This run uses the IHP SG13G2 PDK with a modified .lib file. The gates' delay, capacitance and power values were changed, so the results differ from those of the original IHP SG13G2. The other PDK files (.lef, .gds, wire RC) are unchanged.

**src/rtl/nn_sw_pkg.sv**
```systemverilog
// Shared types and defaults for the switch conditioner.
// Debounce FSM state encoding and a counter-width helper.
// No flow control; combinational definitions only.
package nn_sw_pkg;

  typedef enum logic [1:0] {
    ST_LO   = 2'd0,
    WAIT_HI = 2'd1,
    ST_HI   = 2'd2,
    WAIT_LO = 2'd3
  } sw_state_t;

  localparam int DEF_NUM_SW          = 6;
  localparam int DEF_DEBOUNCE_CYCLES = 1000;
  localparam int DEF_LOCKOUT_CYCLES  = 256;
  localparam int DEF_VALID_IDX       = 0;
  localparam int DEF_LONG_CYCLES     = 50000;

  // Bits needed to hold 0..n-1, never less than one bit.
  function automatic int cnt_width(input int n);
    return (n <= 2) ? 1 : $clog2(n);
  endfunction

endpackage

```
**src/rtl/nn_sw_debounce.sv**
```systemverilog
// One switch channel: 2-flop synchroniser, debounce FSM, optional long-press (NN_SW_LONGPRESS_EN).
// Level/edge outputs registered, DEBOUNCE_CYCLES+3 edges after a stable pin change.
// No backpressure; pulses are single-cycle and never held.
module nn_sw_debounce
  import nn_sw_pkg::*;
#(
  parameter int DEBOUNCE_CYCLES = DEF_DEBOUNCE_CYCLES,
  parameter int LONG_CYCLES     = DEF_LONG_CYCLES
) (
  input  logic clk,
  input  logic rst,
  input  logic sw_raw,
  output logic level,
  output logic rise,
  output logic fall,
  output logic long_press
);

  localparam int              CW       = cnt_width(DEBOUNCE_CYCLES);
  localparam logic [CW-1:0]   CNT_LAST = CW'(DEBOUNCE_CYCLES - 1);

  logic          q1;
  logic          q2;
  sw_state_t     state;
  logic [CW-1:0] cnt;

  always_ff @(posedge clk) begin
    if (rst) begin
      q1    <= 1'b0;
      q2    <= 1'b0;
      state <= ST_LO;
      cnt   <= '0;
      level <= 1'b0;
      rise  <= 1'b0;
      fall  <= 1'b0;
    end else begin
      q1   <= sw_raw;
      q2   <= q1;
      rise <= 1'b0;
      fall <= 1'b0;
      case (state)
        ST_LO: begin
          if (q2) begin
            state <= WAIT_HI;
            cnt   <= '0;
          end
        end
        WAIT_HI: begin
          // Any low sample falls back to the stable state, restarting the count.
          if (!q2) begin
            state <= ST_LO;
          end else if (cnt == CNT_LAST) begin
            state <= ST_HI;
            level <= 1'b1;
            rise  <= 1'b1;
          end else begin
            cnt <= cnt + 1'b1;
          end
        end
        ST_HI: begin
          if (!q2) begin
            state <= WAIT_LO;
            cnt   <= '0;
          end
        end
        WAIT_LO: begin
          if (q2) begin
            state <= ST_HI;
          end else if (cnt == CNT_LAST) begin
            state <= ST_LO;
            level <= 1'b0;
            fall  <= 1'b1;
          end else begin
            cnt <= cnt + 1'b1;
          end
        end
        default: state <= ST_LO;
      endcase
    end
  end

`ifdef NN_SW_LONGPRESS_EN
  localparam int            LW        = cnt_width(LONG_CYCLES);
  localparam logic [LW-1:0] HOLD_LAST = LW'(LONG_CYCLES - 1);

  logic [LW-1:0] hold_cnt;
  logic          hold_done;

  // level is high exactly in ST_HI/WAIT_LO, so it gates the hold count.
  always_ff @(posedge clk) begin
    if (rst) begin
      hold_cnt   <= '0;
      hold_done  <= 1'b0;
      long_press <= 1'b0;
    end else begin
      long_press <= 1'b0;
      if (!level) begin
        hold_cnt  <= '0;
        hold_done <= 1'b0;
      end else if (!hold_done) begin
        if (hold_cnt == HOLD_LAST) begin
          long_press <= 1'b1;
          hold_done  <= 1'b1;
        end else begin
          hold_cnt <= hold_cnt + 1'b1;
        end
      end
    end
  end
`else
  assign long_press = 1'b0;
`endif

endmodule

```
**src/rtl/nn_switch_conditioner.sv**
```systemverilog
// Conditions io_in[37:32] switches into debounced levels/edges and a locked-out in_valid pulse (NN_SW_LONGPRESS_EN adds long-press).
// Levels/edges DEBOUNCE_CYCLES+3 edges after a stable pin change; in_valid_o one cycle after the rise.
// No backpressure; a rise suppressed by lockout is dropped, not queued.
module nn_switch_conditioner
  import nn_sw_pkg::*;
#(
  parameter int NUM_SW          = DEF_NUM_SW,
  parameter int DEBOUNCE_CYCLES = DEF_DEBOUNCE_CYCLES,
  parameter int LOCKOUT_CYCLES  = DEF_LOCKOUT_CYCLES,
  parameter int VALID_IDX       = DEF_VALID_IDX,
  parameter int LONG_CYCLES     = DEF_LONG_CYCLES
) (
  input  logic              wb_clk_i,
  input  logic              wb_rst_i,
  input  logic [NUM_SW-1:0] sw_raw_i,
  output logic [NUM_SW-1:0] sw_level_o,
  output logic [NUM_SW-1:0] sw_rise_o,
  output logic [NUM_SW-1:0] sw_fall_o,
  output logic              in_valid_o,
  output logic              lockout_o,
  output logic [NUM_SW-1:0] sw_long_o
);

  localparam int             LCW       = cnt_width(LOCKOUT_CYCLES + 1);
  localparam logic [LCW-1:0] LOCK_LOAD = LCW'(LOCKOUT_CYCLES);

  for (genvar g = 0; g < NUM_SW; g++) begin : g_ch
    nn_sw_debounce #(
      .DEBOUNCE_CYCLES (DEBOUNCE_CYCLES),
      .LONG_CYCLES     (LONG_CYCLES)
    ) u_debounce (
      .clk        (wb_clk_i),
      .rst        (wb_rst_i),
      .sw_raw     (sw_raw_i[g]),
      .level      (sw_level_o[g]),
      .rise       (sw_rise_o[g]),
      .fall       (sw_fall_o[g]),
      .long_press (sw_long_o[g])
    );
  end

  logic [LCW-1:0] lock_cnt;
  logic           fire;

  // A rise seen in the cycle lock_cnt has just reached zero is accepted.
  assign fire      = sw_rise_o[VALID_IDX] && (lock_cnt == '0);
  assign lockout_o = (lock_cnt != '0);

  always_ff @(posedge wb_clk_i) begin
    if (wb_rst_i) begin
      lock_cnt   <= '0;
      in_valid_o <= 1'b0;
    end else begin
      in_valid_o <= fire;
      if (fire) begin
        lock_cnt <= LOCK_LOAD;
      end else if (lock_cnt != '0) begin
        lock_cnt <= lock_cnt - 1'b1;
      end
    end
  end

endmodule

```
**config.mk**
```make
export PLATFORM = ihp-sg13g2
export DESIGN_NAME = nn_switch_conditioner
export DESIGN_NICKNAME = d
export VERILOG_FILES = /design/src/rtl/nn_sw_pkg.sv /design/src/rtl/nn_sw_debounce.sv /design/src/rtl/nn_switch_conditioner.sv
export SDC_FILE = /design/constraint.sdc
export NUM_CORES = 1
export LEC_CHECK = 0
export BUFFER_PORTS_ARGS = -buffer_cell sg13g2_buf_4
export CORE_ASPECT_RATIO = 2
export CORE_MARGIN = 25
export CORE_UTILIZATION = 65
export CTS_CLUSTER_DIAMETER = 30
export DETAILED_ROUTE_END_ITERATION = 10
export LIB_FILES = /design/modified/sg13g2_stdcell_typ_1p20V_25C.lib
export PLACE_DENSITY_LB_ADDON = 0.05
export SLEW_MARGIN = 10
export SYNTH_ARGS = -nofsm -noshare
export SYNTH_HDL_FRONTEND = slang
export SYNTH_SLANG_ARGS = --single-unit
```
**constraint.sdc**
```tcl
create_clock -name wb_clk_i -period 2.6 [get_ports wb_clk_i]
set_input_delay 0.26 -clock wb_clk_i [delete_from_list [all_inputs] [get_ports wb_clk_i]]
set_output_delay 0.26 -clock wb_clk_i [all_outputs]
set_load 0.02 [all_outputs]
```
**ihp-sg13g2_excerpts/config.mk**
```make
# From ihp-sg13g2/config.mk (excerpt)
# The design's config.mk overrides what is set with ?=.
export DONT_USE_CELLS += \
sg13g2_lgcp_1 \
sg13g2_sighold \
sg13g2_slgcp_1 \
sg13g2_dfrbp_2
export CORE_MARGIN ?= 17.5
export PLACE_DENSITY ?= 0.65
export MIN_ROUTING_LAYER    ?= Metal2
export MAX_ROUTING_LAYER    ?= Metal5
```
**ihp-sg13g2_excerpts/tech.lef**
```lef
# From ihp-sg13g2/lef/sg13g2_tech.lef (excerpt)
LAYER Metal2
  TYPE ROUTING ;
  DIRECTION VERTICAL ;
  PITCH 0.48 ;
  WIDTH 0.20 ;
END Metal2
LAYER Metal3
  TYPE ROUTING ;
  DIRECTION HORIZONTAL ;
  PITCH 0.42 ;
  WIDTH 0.20 ;
END Metal3
LAYER Metal4
  TYPE ROUTING ;
  DIRECTION VERTICAL ;
  PITCH 0.48 ;
  WIDTH 0.20 ;
END Metal4
LAYER Metal5
  TYPE ROUTING ;
  DIRECTION HORIZONTAL ;
  PITCH 0.42 ;
  WIDTH 0.20 ;
END Metal5
# From ihp-sg13g2/lef/sg13g2_stdcell.lef (excerpt)
SITE CoreSite
  CLASS CORE ;
  SIZE 0.48 BY 3.78 ;
END CoreSite
```
**ihp-sg13g2_excerpts/setRC.tcl**
```tcl
# From ihp-sg13g2/setRC.tcl (excerpt)
# Resistance in kohm and capacitance in pF, per um of wire. Final timing uses extracted values instead.
set_layer_rc -layer Metal2 -resistance 2.53519E-03 -capacitance 1.69121E-04
set_layer_rc -layer Metal3 -resistance 1.54329E-03 -capacitance 1.82832E-04
set_layer_rc -layer Metal4 -resistance 6.31424E-04 -capacitance 1.66454E-04
set_layer_rc -layer Metal5 -resistance 6.84051E-04 -capacitance 8.57431E-05
set_wire_rc -signal -resistance 2.07259E-03 -capacitance 1.73072E-04
set_wire_rc -clock -resistance 2.48603E-03 -capacitance 1.44812E-04
```
**ihp-sg13g2_excerpts/modified/cells.lib**
```liberty
/* Modified .lib (not the original IHP SG13G2 values) */
/* Excerpt of the modified library that the flow read. Cells: for some kinds of gate, the type with
   the most instances after synthesis of the first run. It also covers part of the worst setup path
   after synthesis of the first run. Some of that path's arcs have their delay table, with only the
   index points near the path's slews and loads. Further tables are examples, with their first few
   index points only. Other cells, attributes and tables are omitted. */
/* /design/modified/sg13g2_stdcell_typ_1p20V_25C.lib (modified) */
library (sg13g2_stdcell_typ_1p20V_25C) {
  delay_model : table_lookup;
  capacitive_load_unit (1,pf);
  leakage_power_unit : "1pW";
  time_unit : "1ns";
  voltage_unit : "1V";
  input_threshold_pct_fall : 50;
  input_threshold_pct_rise : 50;
  nom_voltage : 1.2;
  output_threshold_pct_fall : 50;
  output_threshold_pct_rise : 50;
  slew_lower_threshold_pct_fall : 20;
  slew_lower_threshold_pct_rise : 20;
  slew_upper_threshold_pct_fall : 80;
  slew_upper_threshold_pct_rise : 80;
  power_lut_template (POWER_7x7ds1) {
    variable_1 : input_transition_time;
    variable_2 : total_output_net_capacitance;
  }
  lu_table_template (TIMING_DELAY_7x7ds1) {
    variable_1 : input_net_transition;
    variable_2 : total_output_net_capacitance;
  }
  power_lut_template (passive_POWER_7x1ds1) {
    variable_1 : input_transition_time;
  }
  cell (sg13g2_a21oi_1) {
    area : 9.072;
    cell_leakage_power : 82.4234;
    pin (Y) {
      direction : "output";
      function : "!((A1*A2)+B1)";
      max_capacitance : 0.3;
      timing () {
        related_pin : "A1";
        timing_sense : negative_unate;
        timing_type : combinational;
        cell_rise (TIMING_DELAY_7x7ds1) {
          index_1 ("0.0186, 0.0966");
          index_2 ("0.001, 0.0234");
          values ( \
            "0.0417501, 0.159046", \
            "0.0646565, 0.187934" \
          );
        }
      }
    }
    pin (A1) {
      direction : "input";
      capacitance : 0.00379754;
    }
    pin (A2) {
      direction : "input";
      capacitance : 0.00384236;
    }
    pin (B1) {
      direction : "input";
      capacitance : 0.00362665;
    }
  }
  cell (sg13g2_and2_1) {
    area : 9.072;
    cell_leakage_power : 172.013;
    pin (X) {
      direction : "output";
      function : "(A*B)";
      max_capacitance : 0.3;
    }
    pin (A) {
      direction : "input";
      capacitance : 0.00340703;
    }
    pin (B) {
      direction : "input";
      capacitance : 0.0033984;
    }
  }
  cell (sg13g2_and3_1) {
    area : 12.7008;
    pin (X) {
      direction : "output";
      function : "(A*B*C)";
      max_capacitance : 0.3;
      timing () {
        related_pin : "C";
        timing_sense : positive_unate;
        timing_type : combinational;
        cell_rise (TIMING_DELAY_7x7ds1) {
          index_1 ("0.0186, 0.0966");
          index_2 ("0.001, 0.0234, 0.039");
          values ( \
            "0.134885, 0.233604, 0.291383", \
            "0.17292, 0.272494, 0.330145" \
          );
        }
      }
    }
    pin (A) {
      direction : "input";
      capacitance : 0.00339786;
    }
    pin (B) {
      direction : "input";
      capacitance : 0.00336931;
    }
    pin (C) {
      direction : "input";
      capacitance : 0.00338012;
    }
  }
  cell (sg13g2_buf_1) {
    area : 7.2576;
    cell_leakage_power : 129.071;
    pin (X) {
      direction : "output";
      function : "A";
      max_capacitance : 0.3;
      timing () {
        related_pin : "A";
        timing_sense : positive_unate;
        timing_type : combinational;
        cell_fall (TIMING_DELAY_7x7ds1) {
          index_1 ("0.0186, 0.0966");
          index_2 ("0.001, 0.0234");
          values ( \
            "0.0411047, 0.084155", \
            "0.0666754, 0.110866" \
          );
        }
      }
      internal_power () {
        related_pin : "A";
        rise_power (POWER_7x7ds1) {
          index_1 ("0.0186, 0.0966");
          index_2 ("0.001, 0.0234, 0.039");
          values ( \
            "0.00514298, 0.00551198, 0.0055025", \
            "0.00489874, 0.0052012, 0.00527032" \
          );
        }
      }
    }
    pin (A) {
      direction : "input";
      capacitance : 0.00201442;
    }
  }
  cell (sg13g2_dfrbpq_1) {
    area : 48.9888;
    cell_leakage_power : 413.518;
    pin (Q) {
      direction : "output";
      function : "IQ";
      max_capacitance : 0.3;
      timing () {
        related_pin : "CLK";
        timing_sense : non_unate;
        timing_type : rising_edge;
        cell_fall (TIMING_DELAY_7x7ds1) {
          index_1 ("0.0186, 0.0966, 0.174");
          index_2 ("0.001, 0.0234, 0.039");
          values ( \
            "0.182056, 0.246759, 0.287603", \
            "0.226435, 0.291287, 0.332292", \
            "0.256269, 0.321086, 0.362046" \
          );
        }
      }
    }
    pin (CLK) {
      direction : "input";
      capacitance : 0.00279738;
      internal_power () {
        rise_power (passive_POWER_7x1ds1) {
          index_1 ("0.0186, 0.0966");
          values ( \
            "0.0112677, 0.0108737" \
          );
        }
      }
    }
    pin (D) {
      direction : "input";
      capacitance : 0.00143382;
    }
    pin (RESET_B) {
      direction : "input";
      capacitance : 0.00513753;
    }
    ff (IQ,IQN) {
      clear : "RESET_B'";
      clocked_on : "CLK";
      next_state : "D";
    }
  }
  cell (sg13g2_inv_1) {
    area : 5.4432;
    cell_leakage_power : 62.3732;
    pin (Y) {
      direction : "output";
      function : "!(A)";
      max_capacitance : 0.3;
      timing () {
        related_pin : "A";
        timing_sense : negative_unate;
        timing_type : combinational;
        cell_rise (TIMING_DELAY_7x7ds1) {
          index_1 ("0.174, 0.3294");
          index_2 ("0.001, 0.0234");
          values ( \
            "0.053416, 0.173912", \
            "0.066366, 0.230134" \
          );
        }
      }
    }
    pin (A) {
      direction : "input";
      capacitance : 0.00283878;
    }
  }
  cell (sg13g2_mux2_1) {
    area : 18.144;
    cell_leakage_power : 229.095;
    pin (X) {
      direction : "output";
      function : "(!S*A0)+(S*A1)";
      max_capacitance : 0.3;
      timing () {
        related_pin : "A0";
        timing_sense : positive_unate;
        timing_type : combinational;
        cell_rise (TIMING_DELAY_7x7ds1) {
          index_1 ("0.0186, 0.0966, 0.174");
          index_2 ("0.001, 0.0234");
          values ( \
            "0.0793178, 0.150218", \
            "0.114972, 0.186207", \
            "0.139235, 0.211366" \
          );
        }
      }
    }
    pin (A0) {
      direction : "input";
      capacitance : 0.00308641;
    }
    pin (A1) {
      direction : "input";
      capacitance : 0.00320192;
    }
    pin (S) {
      direction : "input";
      capacitance : 0.00560584;
    }
  }
  cell (sg13g2_nand2_1) {
    area : 7.2576;
    cell_leakage_power : 55.247;
    pin (Y) {
      direction : "output";
      function : "!(A*B)";
      max_capacitance : 0.3;
    }
    pin (A) {
      direction : "input";
      capacitance : 0.00303023;
    }
    pin (B) {
      direction : "input";
      capacitance : 0.00312703;
    }
  }
  cell (sg13g2_nand2b_1) {
    area : 9.072;
    pin (Y) {
      direction : "output";
      function : "!(!A_N*B)";
      max_capacitance : 0.3;
      timing () {
        related_pin : "A_N";
        timing_sense : positive_unate;
        timing_type : combinational;
        cell_fall (TIMING_DELAY_7x7ds1) {
          index_1 ("0.0186, 0.0966");
          index_2 ("0.0234, 0.039, 0.0648");
          values ( \
            "0.168207, 0.236131, 0.348252", \
            "0.202976, 0.271063, 0.383313" \
          );
        }
      }
    }
    pin (A_N) {
      direction : "input";
      capacitance : 0.00235429;
    }
    pin (B) {
      direction : "input";
      capacitance : 0.00317664;
    }
  }
  cell (sg13g2_nor2_1) {
    area : 7.2576;
    cell_leakage_power : 96.1913;
    pin (Y) {
      direction : "output";
      function : "!(A+B)";
      max_capacitance : 0.3;
      timing () {
        related_pin : "A";
        timing_sense : negative_unate;
        timing_type : combinational;
        cell_rise (TIMING_DELAY_7x7ds1) {
          index_1 ("0.0186, 0.0966");
          index_2 ("0.001, 0.0234");
          values ( \
            "0.060405, 0.249", \
            "0.0944793, 0.293818" \
          );
        }
      }
      internal_power () {
        related_pin : "B";
        rise_power (POWER_7x7ds1) {
          index_1 ("0.0186, 0.0966");
          index_2 ("0.001, 0.0234");
          values ( \
            "0.0023832, 0.00282896", \
            "0.0022942, 0.00255872" \
          );
        }
      }
    }
    pin (A) {
      direction : "input";
      capacitance : 0.00307109;
    }
    pin (B) {
      direction : "input";
      capacitance : 0.00294825;
    }
  }
  cell (sg13g2_o21ai_1) {
    area : 9.072;
    cell_leakage_power : 116.509;
    pin (Y) {
      direction : "output";
      function : "!((A1+A2)*B1)";
      max_capacitance : 0.3;
      timing () {
        related_pin : "A1";
        timing_sense : negative_unate;
        timing_type : combinational;
        cell_rise (TIMING_DELAY_7x7ds1) {
          index_1 ("0.0186, 0.0966, 0.174");
          index_2 ("0.001, 0.0234, 0.039");
          values ( \
            "0.0641678, 0.214682, 0.317745", \
            "0.0915344, 0.245791, 0.349125", \
            "0.109329, 0.272414, 0.376127" \
          );
        }
      }
    }
    pin (A1) {
      direction : "input";
      capacitance : 0.00374242;
    }
    pin (A2) {
      direction : "input";
      capacitance : 0.00370807;
    }
    pin (B1) {
      direction : "input";
      capacitance : 0.00356269;
    }
  }
  cell (sg13g2_or3_1) {
    area : 12.7008;
    pin (X) {
      direction : "output";
      function : "(A+B+C)";
      max_capacitance : 0.3;
      timing () {
        related_pin : "C";
        timing_sense : positive_unate;
        timing_type : combinational;
        cell_fall (TIMING_DELAY_7x7ds1) {
          index_1 ("0.0186, 0.0966, 0.174");
          index_2 ("0.001, 0.0234");
          values ( \
            "0.0912384, 0.151762", \
            "0.114457, 0.175508", \
            "0.133136, 0.195245" \
          );
        }
      }
    }
    pin (A) {
      direction : "input";
      capacitance : 0.0035541;
    }
    pin (B) {
      direction : "input";
      capacitance : 0.00346285;
    }
    pin (C) {
      direction : "input";
      capacitance : 0.00329222;
    }
  }
  cell (sg13g2_or4_1) {
    area : 14.5152;
    cell_leakage_power : 90.5996;
    pin (X) {
      direction : "output";
      function : "(A+B+C+D)";
      max_capacitance : 0.3;
    }
    pin (A) {
      direction : "input";
      capacitance : 0.00354535;
    }
    pin (B) {
      direction : "input";
      capacitance : 0.0034211;
    }
    pin (C) {
      direction : "input";
      capacitance : 0.00337621;
    }
    pin (D) {
      direction : "input";
      capacitance : 0.00326374;
    }
  }
  cell (sg13g2_tiehi) {
    area : 7.2576;
    cell_leakage_power : 58.0661;
    pin (L_HI) {
      direction : "output";
      function : "1";
    }
  }
  cell (sg13g2_xnor2_1) {
    area : 14.5152;
    cell_leakage_power : 208.401;
    pin (Y) {
      direction : "output";
      function : "!(A^B)";
      max_capacitance : 0.3;
      timing () {
        related_pin : "A";
        timing_sense : non_unate;
        timing_type : combinational;
        cell_rise (TIMING_DELAY_7x7ds1) {
          index_1 ("0.0186, 0.0966, 0.174");
          index_2 ("0.001, 0.0234, 0.039");
          values ( \
            "0.0598357, 0.205057, 0.303982", \
            "0.0901316, 0.240441, 0.339767", \
            "0.108952, 0.271004, 0.371187" \
          );
        }
      }
    }
    pin (A) {
      direction : "input";
      capacitance : 0.00567801;
    }
    pin (B) {
      direction : "input";
      capacitance : 0.00513919;
    }
  }
}
```
Results with the modified .lib:
Cells and area after synthesis of the first run, for the excerpt's cell types
- instances and area (cell type ; count ; area (um2)):
    dfrbpq_1 ; 112 ; 5486.7
    nor2_1 ; 69 ; 500.8
    buf_1 ; 68 ; 493.5
    nand2_1 ; 34 ; 246.8
    a21oi_1 ; 33 ; 299.4
    xnor2_1 ; 24 ; 348.4
    o21ai_1 ; 24 ; 217.7
    and2_1 ; 23 ; 208.7
    inv_1 ; 22 ; 119.8
    and3_1 ; 13 ; 165.1
    nand2b_1 ; 11 ; 99.8
    mux2_1 ; 9 ; 163.3
    or4_1 ; 6 ; 87.1
    or3_1 ; 1 ; 12.7
    tiehi ; 1 ; 7.3
    other types (15) ; 146 ; 1620.0
    total ; 596 ; 10077.0

Slew, load and delay along the worst setup path after synthesis of the first run
No wires, ideal clock.
- path type: register -> register
- launch clock arrival: 0.0000 ns
- arc by arc (cell type ; arc ; edges ; input slew (ns) ; fanout ; load capacitance (pF) ; cell delay (ns)):
    dfrbpq_1 ; CLK -> Q ; rise -> fall ; 0.0000 ; 5 ; 0.0163 ; 0.2158
    or4_1 ; A -> X ; fall -> fall ; 0.0690 ; 1 ; 0.0020 ; 0.1677
    buf_1 ; A -> X ; fall -> fall ; 0.0315 ; 6 ; 0.0182 ; 0.0785
    or3_1 ; C -> X ; fall -> fall ; 0.0505 ; 1 ; 0.0020 ; 0.1034
    buf_1 ; A -> X ; fall -> fall ; 0.0255 ; 6 ; 0.0184 ; 0.0769
    nand2b_1 ; A_N -> Y ; fall -> fall ; 0.0509 ; 6 ; 0.0348 ; 0.2324
    inv_1 ; A -> Y ; fall -> rise ; 0.2392 ; 2 ; 0.0065 ; 0.0926
    and3_1 ; C -> X ; rise -> rise ; 0.0774 ; 1 ; 0.0014 ; 0.1654
- arrival: 1.1327 ns
- required time: 2.4572 ns
- setup slack: 1.3245 ns

Results with the modified .lib:
==> results of run 1 <==
## synthesized netlist by cell type
master | n | area share
o21ai_1 | 24 | 0.022
nor2_1 | 69 | 0.050
dfrbpq_1 | 112 | 0.54
mux2_1 | 9 | 0.016
or4_1 | 6 | 0.0086
a22oi_1 | 6 | 0.0065
and4_1 | 7 | 0.010
or3_1 | 1 | 0.0013
and2_1 | 23 | 0.021
a21o_1 | 4 | 0.0050
nor2b_1 | 13 | 0.012
buf_2 | 9 | 0.0081
or3_2 | 1 | 0.0014
tielo | 1 | 0.00072
nand3b_1 | 3 | 0.0038
or2_1 | 3 | 0.0027
nor4_2 | 3 | 0.0065
xnor2_1 | 24 | 0.035
nand3_1 | 21 | 0.019
nand2b_1 | 11 | 0.0099
nand2_1 | 34 | 0.024
tiehi | 1 | 0.00072
xor2_1 | 23 | 0.033
nor4_1 | 14 | 0.015
a21oi_1 | 33 | 0.030
nand4_1 | 16 | 0.017
and3_1 | 13 | 0.016
nor3_1 | 22 | 0.020
buf_1 | 68 | 0.049
inv_1 | 22 | 0.012
## logic make-up (layout without fill, tap and decap cells)
family	Yosys count	after routing	synth area share
AOI/OAI and AO/OA	67	67	0.0628
muxes	9	9	0.0162
xor gates and xnor gates	47	47	0.0677
and+or+nand+nor	260	260	0.238
DFF	112	112	0.544
other	2	118	0.00144
buffers and inverters	99	85	0.0690
## power by group
part	switching [µW]	internal, µW	total [µW]
Clock	443	822	1260
Combinational	134	71.6	205
Sequential	27.1	2440	2470
## area by class of cell
| class | instances | area, µm² | share of cell area |
|---|---|---|---|
| inverter | 22 | 120 | 0.0103 |
| timing repair buffer | 46 | 530 | 0.0456 |
| multi-input combinational | 383 | 3880 | 0.334 |
| tie | 118 | 856 | 0.0737 |
| clock buffer | 17 | 749 | 0.0645 |
| sequential | 112 | 5490 | 0.472 |
## flip-flops by register name, indices dropped and copies added (netlist names)
register,cells
g_ch.u_debounce.fall,6
g_ch.u_debounce.rise,6
g_ch.u_debounce.level,6
lock_cnt,9
g_ch.u_debounce.state,12
g_ch.u_debounce.q1,6
g_ch.u_debounce.cnt,60
g_ch.u_debounce.q2,6
in_valid_o,1
## stage by stage
stage,utilization,hold slack (ns),cells
after detailed placement,0.716,0.320,681
after global placement,0.716,0.316,681
after global routing,0.765,0.192,698
after floorplan,-,0.312,712
final,0.765,0.219,698
after CTS,0.765,0.211,698
## worst max path at each step
| stage | from | endpoint | slack (ns) | depth (start not counted) |
|---|---|---|---|---|
| final | g_ch[4].u_debounce.cnt[0] | g_ch[4].u_debounce.cnt[3] | 1.0 | 5 |
| after global placement | g_ch[3].u_debounce.cnt[1] | g_ch[3].u_debounce.cnt[2] | 1.12 | 5 |
| after floorplan | lock_cnt[1] | in_valid_o | 1.32 | 7 |
| after CTS | g_ch[4].u_debounce.cnt[0] | g_ch[4].u_debounce.cnt[3] | 0.98 | 5 |
| after detailed placement | g_ch[0].u_debounce.cnt[1] | g_ch[0].u_debounce.cnt[1] | 1.06 | 6 |
| after global routing | g_ch[4].u_debounce.cnt[0] | g_ch[4].u_debounce.cnt[3] | 0.76 | 5 |
## metal layers
metal | up-vias | track usage | routed length [µm]
Metal5 | - | 0 | 33
Metal2 | 1770 | 0.207 | 9330
Metal1 | 2148 | - | -
Metal3 | 88 | 0.0815 | 5010
Metal4 | 7 | 0.000289 | 482
==> impl_metrics.env, run 1 <==
export IMPL_die_x_um=138
export IMPL_rrSetupSlack_ns=1.0
export IMPL_port_buffers=27
export IMPL_grt_max_degree=17
export IMPL_netlist_instances=596
export IMPL_whs_path_depth=2
export IMPL_max_stage_delay_ns=0.48
export IMPL_crit_type="reg -> reg"
export IMPL_post_route_period_util=0.616
export IMPL_ys_types=30
export IMPL_insertion_delay_ns=0.21
export IMPL_final_max_slew_viol_count=0
export IMPL_cts_sinks=112
export IMPL_hpwlAfterDp_mm=11.3
export IMPL_crit_path_start_kind="flip-flop"
export IMPL_ys_seq_area_frac=0.544
export IMPL_gp_congestion=0.510
export IMPL_start_util=0.663
export IMPL_core_area_mm2=0.0152
export IMPL_holdPathEnd="g_ch[3].u_debounce.q1"
export IMPL_layout_common_cells="dfrbpq_1, tiehi, nor2_1, nand2_1, a21oi_1"
export IMPL_rows=46
export IMPL_via_per_inst=5.75
export IMPL_dieArea_mm2=0.0312
export IMPL_p_leak_uw=0.283
export IMPL_antenna_found_initial=0
export IMPL_dpl_worst_slack_ns=1.06
export IMPL_area_delta_synth_final_pct=15.3
export IMPL_cts_htree_levels=4
export IMPL_dpl_cell_area_mm2=0.0109
export IMPL_wl_per_cell_um=21.3
export IMPL_vdd_drop_max_mv=3.62
export IMPL_worstHoldPathType="in -> reg"
export IMPL_cp_end_kind="flip-flop"
export IMPL_cts_hold_buffers=0
export IMPL_grt_overflow_total=0
export IMPL_fin_nets=708
export IMPL_syn_area_mm2=0.0101
export IMPL_setup_tns_ns=0
export IMPL_tap_cells=0
export IMPL_layout_drive_gt1_share=0.0688
export IMPL_violations="fanout limit"
export IMPL_cts_resized=0
export IMPL_power_density_mw_per_mm2=339
export IMPL_clock_skew_final_ns=0.00664
export IMPL_io_pins=34
export IMPL_reg2reg_depth=5
export IMPL_critical_path_arrival_ns=1.65
export IMPL_worstPathRequired_ns=2.64
export IMPL_maxCapViolCount=0
export IMPL_grt_pass1_vias=3881
export IMPL_tightest_slew_ns=0.480
export IMPL_crit_chain="nand3_1, nor4_2, nor3_1, xnor2_1, nor2_1"
export IMPL_synth_area_per_cell_um2=16.9
export IMPL_cp_max_fo=6
export IMPL_cpLargestDelayFamily="simple AND/OR/NAND/NOR gates"
export IMPL_synth_seq_cells=112
export IMPL_cts_inserted_buffers=17
export IMPL_path_buf_inv=0
export IMPL_final_area_mm2=0.0116
export IMPL_drt_pass1_iterations=4
export IMPL_yosysWarningCount=1
export IMPL_drtIter0Drc=279
export IMPL_reg2reg_from="g_ch[4].u_debounce.cnt[0]"
export IMPL_hold_viol=0
export IMPL_nFillCells=648
export IMPL_worstHoldStart="sw_raw_i[3]"
export IMPL_n_antenna_cell=0
export IMPL_layout_min_cycle_time_ns=1.60
export IMPL_grt_pass1_wl_mm=24.7
export IMPL_drv_fanout=1
export IMPL_outcome="finished, violations left"
export IMPL_relSlewSlack=0.809
export IMPL_rsz0062_at_grt="no"
export IMPL_tritoncts="built"
export IMPL_drc=0
export IMPL_clkSlewWorstSetupHoldPaths_ns=0.02
export IMPL_fmax_ghz=0.624
export IMPL_power_uw=3940
export IMPL_die_y_um=226
export IMPL_cts_buffer_depth=2
export IMPL_worst_path_max_delay_cell="nor4_2"
export IMPL_drt_antenna_violating_nets=0
export IMPL_num_vias=4013
export IMPL_cts_root_buf="buf_8"
export IMPL_routed_wl_mm=14.9
export IMPL_post_cts_setup_buffer_count=0
export IMPL_grtUsageTotal=0.0684
export IMPL_r2r_end="g_ch[4].u_debounce.cnt[3]"
export IMPL_setup_ws_ns=0.998
export IMPL_setup_violations=0
Power figures use the tool's default switching activity.
==> run 2: changes to the inputs <==
--- a/config.mk
+++ b/config.mk
@@ -8,7 +8,7 @@
 export BUFFER_PORTS_ARGS = -buffer_cell sg13g2_buf_4
 export CORE_ASPECT_RATIO = 2
 export CORE_MARGIN = 25
-export CORE_UTILIZATION = 65
+export CORE_UTILIZATION = 54
 export CTS_CLUSTER_DIAMETER = 30
 export DETAILED_ROUTE_END_ITERATION = 10
 export LIB_FILES = /design/modified/sg13g2_stdcell_typ_1p20V_25C.lib
==> constraint.sdc (replaced) <==
create_clock -name wb_clk_i -period 1.45 [get_ports wb_clk_i]
set_input_delay 0.145 -clock wb_clk_i [delete_from_list [all_inputs] [get_ports wb_clk_i]]
set_output_delay 0.145 -clock wb_clk_i [all_outputs]
set_load 0.02 [all_outputs]
Results with the modified .lib:
==> impl_metrics.env, run 2 (same netlist as run 1, synthesis figures left out) <==
export IMPL_hold_viol=0
export IMPL_grtUsageTotal=0.0596
export IMPL_routed_wl_mm=14.6
export IMPL_setup_tns_ns=0
export IMPL_cts_buffer_depth=2
export IMPL_worstHoldPathType="in -> reg"
export IMPL_place_inst=711
export IMPL_p_switching_uw=1070
export IMPL_wl_per_cell_um=20.0
export IMPL_port_buffers=27
export IMPL_cp_end_kind="flip-flop"
export IMPL_setup_violations=0
export IMPL_swShare=0.152
export IMPL_reg_largest_list="g_ch.u_debounce.cnt (60), g_ch.u_debounce.state (12), lock_cnt (9)"
export IMPL_cts_root_buf="buf_8"
export IMPL_nFillCells=918
export IMPL_crit_type="reg -> reg"
export IMPL_violations="fanout limit"
export IMPL_cp_max_fo=7
export IMPL_grt_pass1_wl_mm=24.4
export IMPL_area_delta_synth_final_pct=17.6
export IMPL_drtIter0Drc=225
export IMPL_rows=50
export IMPL_antenna_found_initial=0
export IMPL_drt_pass1_iterations=5
export IMPL_final_max_slew_viol_count=0
export IMPL_maxCapViolCount=0
export IMPL_tightest_slew_ns=0.295
export IMPL_vdd_drop_max_mv=7.30
export IMPL_io_pins=34
export IMPL_layout_drive_gt1_share=0.0741
export IMPL_final_seq_area_mm2=0.00549
export IMPL_tritoncts="built"
export IMPL_gp_congestion=0.509
export IMPL_cts_htree_levels=4
export IMPL_fin_nets=739
export IMPL_fmax_ghz=0.739
export IMPL_core_area_mm2=0.0181
export IMPL_multi_input_area_mm2=0.00388
export IMPL_grt_overflow_total=0
export IMPL_n_antenna_cell=0
export IMPL_outcome="finished, violations left"
export IMPL_dieArea_mm2=0.0357
export IMPL_critical_path_arrival_ns=1.40
export IMPL_pwr_share_seq=0.627
export IMPL_p_leak_uw=0.444
export IMPL_drv_fanout=1
export IMPL_crit_path_start_kind="flip-flop"
export IMPL_die_x_um=147
export IMPL_worstPathRequired_ns=1.50
export IMPL_num_vias=4008
export IMPL_clock_skew_final_ns=0.00442
export IMPL_internal_power_uw=5990
export IMPL_insertion_delay_ns=0.21
export IMPL_power_density_mw_per_mm2=596
export IMPL_via_per_inst=5.50
export IMPL_hpwlAfterDp_mm=11.5
export IMPL_post_route_period_util=0.933
export IMPL_layout_min_cycle_time_ns=1.35
export IMPL_cts_inserted_buffers=17
export IMPL_top_register="g_ch.u_debounce.cnt"
export IMPL_start_util=0.555
export IMPL_cts_sinks=112
export IMPL_fin_cells=729
export IMPL_relSlewSlack=0.882
export IMPL_clkSlewWorstSetupHoldPaths_ns=0.02
export IMPL_p_clk_frac=0.320
export IMPL_die_y_um=243
export IMPL_drt_antenna_violating_nets=0
export IMPL_rsz0062_at_grt="no"
export IMPL_grt_max_degree=17
export IMPL_combPwrFrac=0.053
export IMPL_cts_hold_buffers=0
export IMPL_grt_pass1_vias=3979
export IMPL_drc=0
export IMPL_largest_reg_flops=60
export IMPL_tap_cells=0
export IMPL_layout_common_cells="dfrbpq_1, tiehi, nor2_1, buf_1, nand2_1"
-- run 2: cell count changes in the layout (fill, tap and decap cells not counted) --
cell,change
buf_2,+4
buf_1,+27
and3_2,+2
and3_1,-2
-- run 2: metal layers --
layer   up-vias  GRT usage  wire length (µm)
Metal1     2204          -                 -
Metal4        0   0.000778               592
Metal3      101     0.0756              5060
Metal2     1703      0.174              8950
Metal5        -          0                 0
-- run 2: power groups by stage --
stage                     clock (µW)  sequential, µW  combinational, µW
after floorplan                    0            4430                302
after global placement             0            4450                363
after detailed placement           0            4450                370
after CTS                       2320            4420                372
after global routing            2420            4430                426
final                           2260            4430                374
-- run 2: worst paths after layout --
path                             startpoint                   endpoint  slack, ns  cells past startpoint
setup / recovery  g_ch[5].u_debounce.cnt[0]  g_ch[5].u_debounce.cnt[9]        0.1                      5
hold / removal                     wb_rst_i      g_ch[0].u_debounce.q1       0.09                      2
setup reg to reg  g_ch[5].u_debounce.cnt[0]  g_ch[5].u_debounce.cnt[9]        0.1                      5
hold reg to reg       g_ch[4].u_debounce.q1      g_ch[4].u_debounce.q2       0.32                      1
-- run 2: worst max-delay path, cell delays in order, from the launching register on --
cell,delay (ns)
dfrbpq_1,0.27
and3_1,0.21
and3_2,0.29
nand4_1,0.17
xor2_1,0.14
nor2_1,0.11
-- run 2: through the flow --
| stage | util | area, µm² | setup WS, ns | power (µW) | hold slack, ns |
|---|---|---|---|---|---|
| floorplan | - | 10900 | 0.175 | 4730 | 0.268 |
| global placement | 0.612 | 11100 | 0.128 | 4810 | 0.307 |
| detailed placement | 0.612 | 11100 | 0.0888 | 4820 | 0.307 |
| CTS | 0.653 | 11800 | 0.0741 | 7120 | 0.0845 |
| global route | 0.653 | 11900 | 0.00155 | 7280 | 0.0761 |
| finish | 0.653 | 11900 | 0.0975 | 7060 | 0.0881 |
-- run 2: cell type report --
type / instances / share of cell area
Timing Repair Buffer: 77 / 0.0643
Tie cell: 118 / 0.0722
Inverter: 22 / 0.0101
Sequential cell: 112 / 0.463
Multi-Input combinational cell: 383 / 0.327
Clock buffer: 17 / 0.0632
-- run 2: what timing repair did --
action	CTS	global route
setup buffers	0	1
setup endpoints to repair	0	6
gates resized for setup	0	2
==> run 3: changes to the inputs <==
--- a/config.mk
+++ b/config.mk
@@ -12,8 +12,9 @@
 export CTS_CLUSTER_DIAMETER = 30
 export DETAILED_ROUTE_END_ITERATION = 10
 export LIB_FILES = /design/modified/sg13g2_stdcell_typ_1p20V_25C.lib
-export PLACE_DENSITY_LB_ADDON = 0.05
-export SLEW_MARGIN = 10
+export PLACE_DENSITY = 0.85
+export SKIP_LAST_GASP = 1
+export SLEW_MARGIN = 5
 export SYNTH_ARGS = -nofsm -noshare
 export SYNTH_HDL_FRONTEND = slang
 export SYNTH_SLANG_ARGS = --single-unit
Results with the modified .lib:
==> impl_metrics.env, run 3 (same netlist as run 1, synthesis figures left out) <==
export IMPL_outcome="finished, violations left"
export IMPL_violations="fanout limit"
export IMPL_layout_common_cells="tiehi, dfrbpq_1, nor2_1, buf_1, nand2_1"
export IMPL_pwr_share_seq=0.626
export IMPL_vdd_drop_max_mv=7.59
export IMPL_drt_antenna_violating_nets=0
export IMPL_reg2reg_depth=5
export IMPL_gp_congestion=0.503
export IMPL_fin_nets=735
export IMPL_die_y_um=243
export IMPL_final_max_slew_viol_count=0
export IMPL_die_x_um=147
export IMPL_swShare=0.153
export IMPL_port_buffers=27
export IMPL_largest_reg_flops=60
export IMPL_final_area_mm2=0.0119
export IMPL_hold_viol=0
export IMPL_tap_cells=0
export IMPL_path_buf_inv=0
export IMPL_worst_path_max_delay_cell="dfrbpq_1"
export IMPL_reg_largest_list="g_ch.u_debounce.cnt (60), g_ch.u_debounce.state (12), lock_cnt (9)"
export IMPL_setup_violations=0
export IMPL_max_stage_delay_ns=0.27
export IMPL_dieArea_mm2=0.0357
export IMPL_grt_pass1_vias=3998
export IMPL_drt_pass1_iterations=5
export IMPL_p_switching_uw=1090
export IMPL_rsz0062_at_grt="no"
export IMPL_grt_max_degree=17
export IMPL_finish_utilization=0.653
export IMPL_maxCapViolCount=0
export IMPL_insertion_delay_ns=0.21
export IMPL_final_common_cell="tiehi"
export IMPL_hpwlAfterDp_mm=11.7
export IMPL_internal_power_uw=5990
export IMPL_clkSlewWorstSetupHoldPaths_ns=0.02
export IMPL_worstHoldPathType="in -> reg"
export IMPL_fmax_ghz=0.732
export IMPL_cts_hold_buffers=0
export IMPL_layout_min_cycle_time_ns=1.37
export IMPL_dpl_cell_area_mm2=0.0110
export IMPL_nFillCells=866
export IMPL_routed_wl_mm=15.6
export IMPL_layout_drive_gt1_share=0.0828
export IMPL_grt_pass1_wl_mm=24.9
export IMPL_worstPathRequired_ns=1.50
export IMPL_cpLargestDelayFamily="simple AND/OR/NAND/NOR gates"
export IMPL_multi_input_area_mm2=0.00390
export IMPL_whs_path_depth=2
export IMPL_top_register="g_ch.u_debounce.cnt"
export IMPL_crit_type="reg -> reg"
export IMPL_drtIter0Drc=250
export IMPL_worstSetupPathDepth=5
export IMPL_n_antenna_cell=0
export IMPL_start_util=0.555
export IMPL_rows=50
export IMPL_clock_skew_final_ns=0.00504
export IMPL_setup_tns_ns=0
export IMPL_crit_chain="and3_2, and3_2, nand4_1, xor2_1, nor2_1"
export IMPL_cts_htree_levels=4
export IMPL_post_route_period_util=0.942
export IMPL_tightest_slew_ns=0.367
export IMPL_power_density_mw_per_mm2=597
export IMPL_relSlewSlack=0.854
export IMPL_io_pins=34
export IMPL_cp_end_kind="flip-flop"
export IMPL_cts_inserted_buffers=17
export IMPL_grt_overflow_total=0
export IMPL_crit_path_start_kind="flip-flop"
export IMPL_wl_per_cell_um=21.6
export IMPL_critical_path_arrival_ns=1.41
export IMPL_fin_cells=725
export IMPL_cts_root_buf="buf_8"
export IMPL_antenna_found_initial=0
export IMPL_cts_buffer_depth=2
export IMPL_cpMostUsedCell="and3_2"
export IMPL_cp_max_fo=5
export IMPL_via_per_inst=5.67
export IMPL_drc=0
export IMPL_p_clk_frac=0.321
export IMPL_cts_sinks=112
export IMPL_drv_fanout=1
export IMPL_tritoncts="built"
export IMPL_final_seq_area_mm2=0.00549
export IMPL_num_vias=4112
export IMPL_place_inst=703
export IMPL_core_area_mm2=0.0181
export IMPL_grtUsageTotal=0.0612
export IMPL_combPwrFrac=0.053
export IMPL_area_delta_synth_final_pct=17.6
export IMPL_p_leak_uw=0.455
run 3: worst paths after layout:
path / from / endpoint / slack, ns
worst min register to register: g_ch[3].u_debounce.q1 / g_ch[3].u_debounce.q2 / 0.32
worst min-delay path: wb_rst_i / g_ch[5].u_debounce.level / 0.07
worst max register to register: g_ch[1].u_debounce.cnt[0] / g_ch[1].u_debounce.cnt[9] / 0.08
worst max-delay path: g_ch[1].u_debounce.cnt[0] / g_ch[1].u_debounce.cnt[9] / 0.08
run 3: stage by stage:
step	worst slack (ns)	hold WS [ns]	power, µW
2_1_floorplan	0.175	0.268	4730
5_1_grt	0.00825	0.0497	7280
3_5_place_dp	0.0234	0.287	4820
4_1_cts	0.00568	0.0529	7110
3_3_place_gp	0.0673	0.284	4800
6_report	0.0834	0.0701	7070
run 3: per-layer routing:
metal,GRT usage,wire (µm)
Metal2,0.187,9760
Metal3,0.0705,5040
Metal4,0.00246,813
Metal5,0,25
run 3: power by group through the flow:
stage               registers [µW]  logic, µW  clock network, µW
finish                        4430        377               2270
global route                  4430        420               2430
CTS                           4430        370               2310
detailed placement            4450        365                  0
global placement              4450        350                  0
floorplan                     4430        302                  0
run 3: worst reg2reg max path, stage delays in order (launching register included):
cell and delay (ns):
dfrbpq_1 0.27, and3_2 0.26, and3_2 0.24, nand4_1 0.17, xor2_1 0.15, nor2_1 0.11
run 3: timing repair:
action | in CTS | in global routing
gates resized for setup | 0 | 9
setup buffers | 0 | 5
endpoints found under the setup margin | 0 | 21
run 3: area by class of cell:
type	instances	share of cell area
Tie cell	118	0.0722
Timing Repair Buffer	73	0.0621
Clock buffer	17	0.0632
Multi-Input combinational cell	383	0.329
Sequential cell	112	0.463
Inverter	22	0.0101
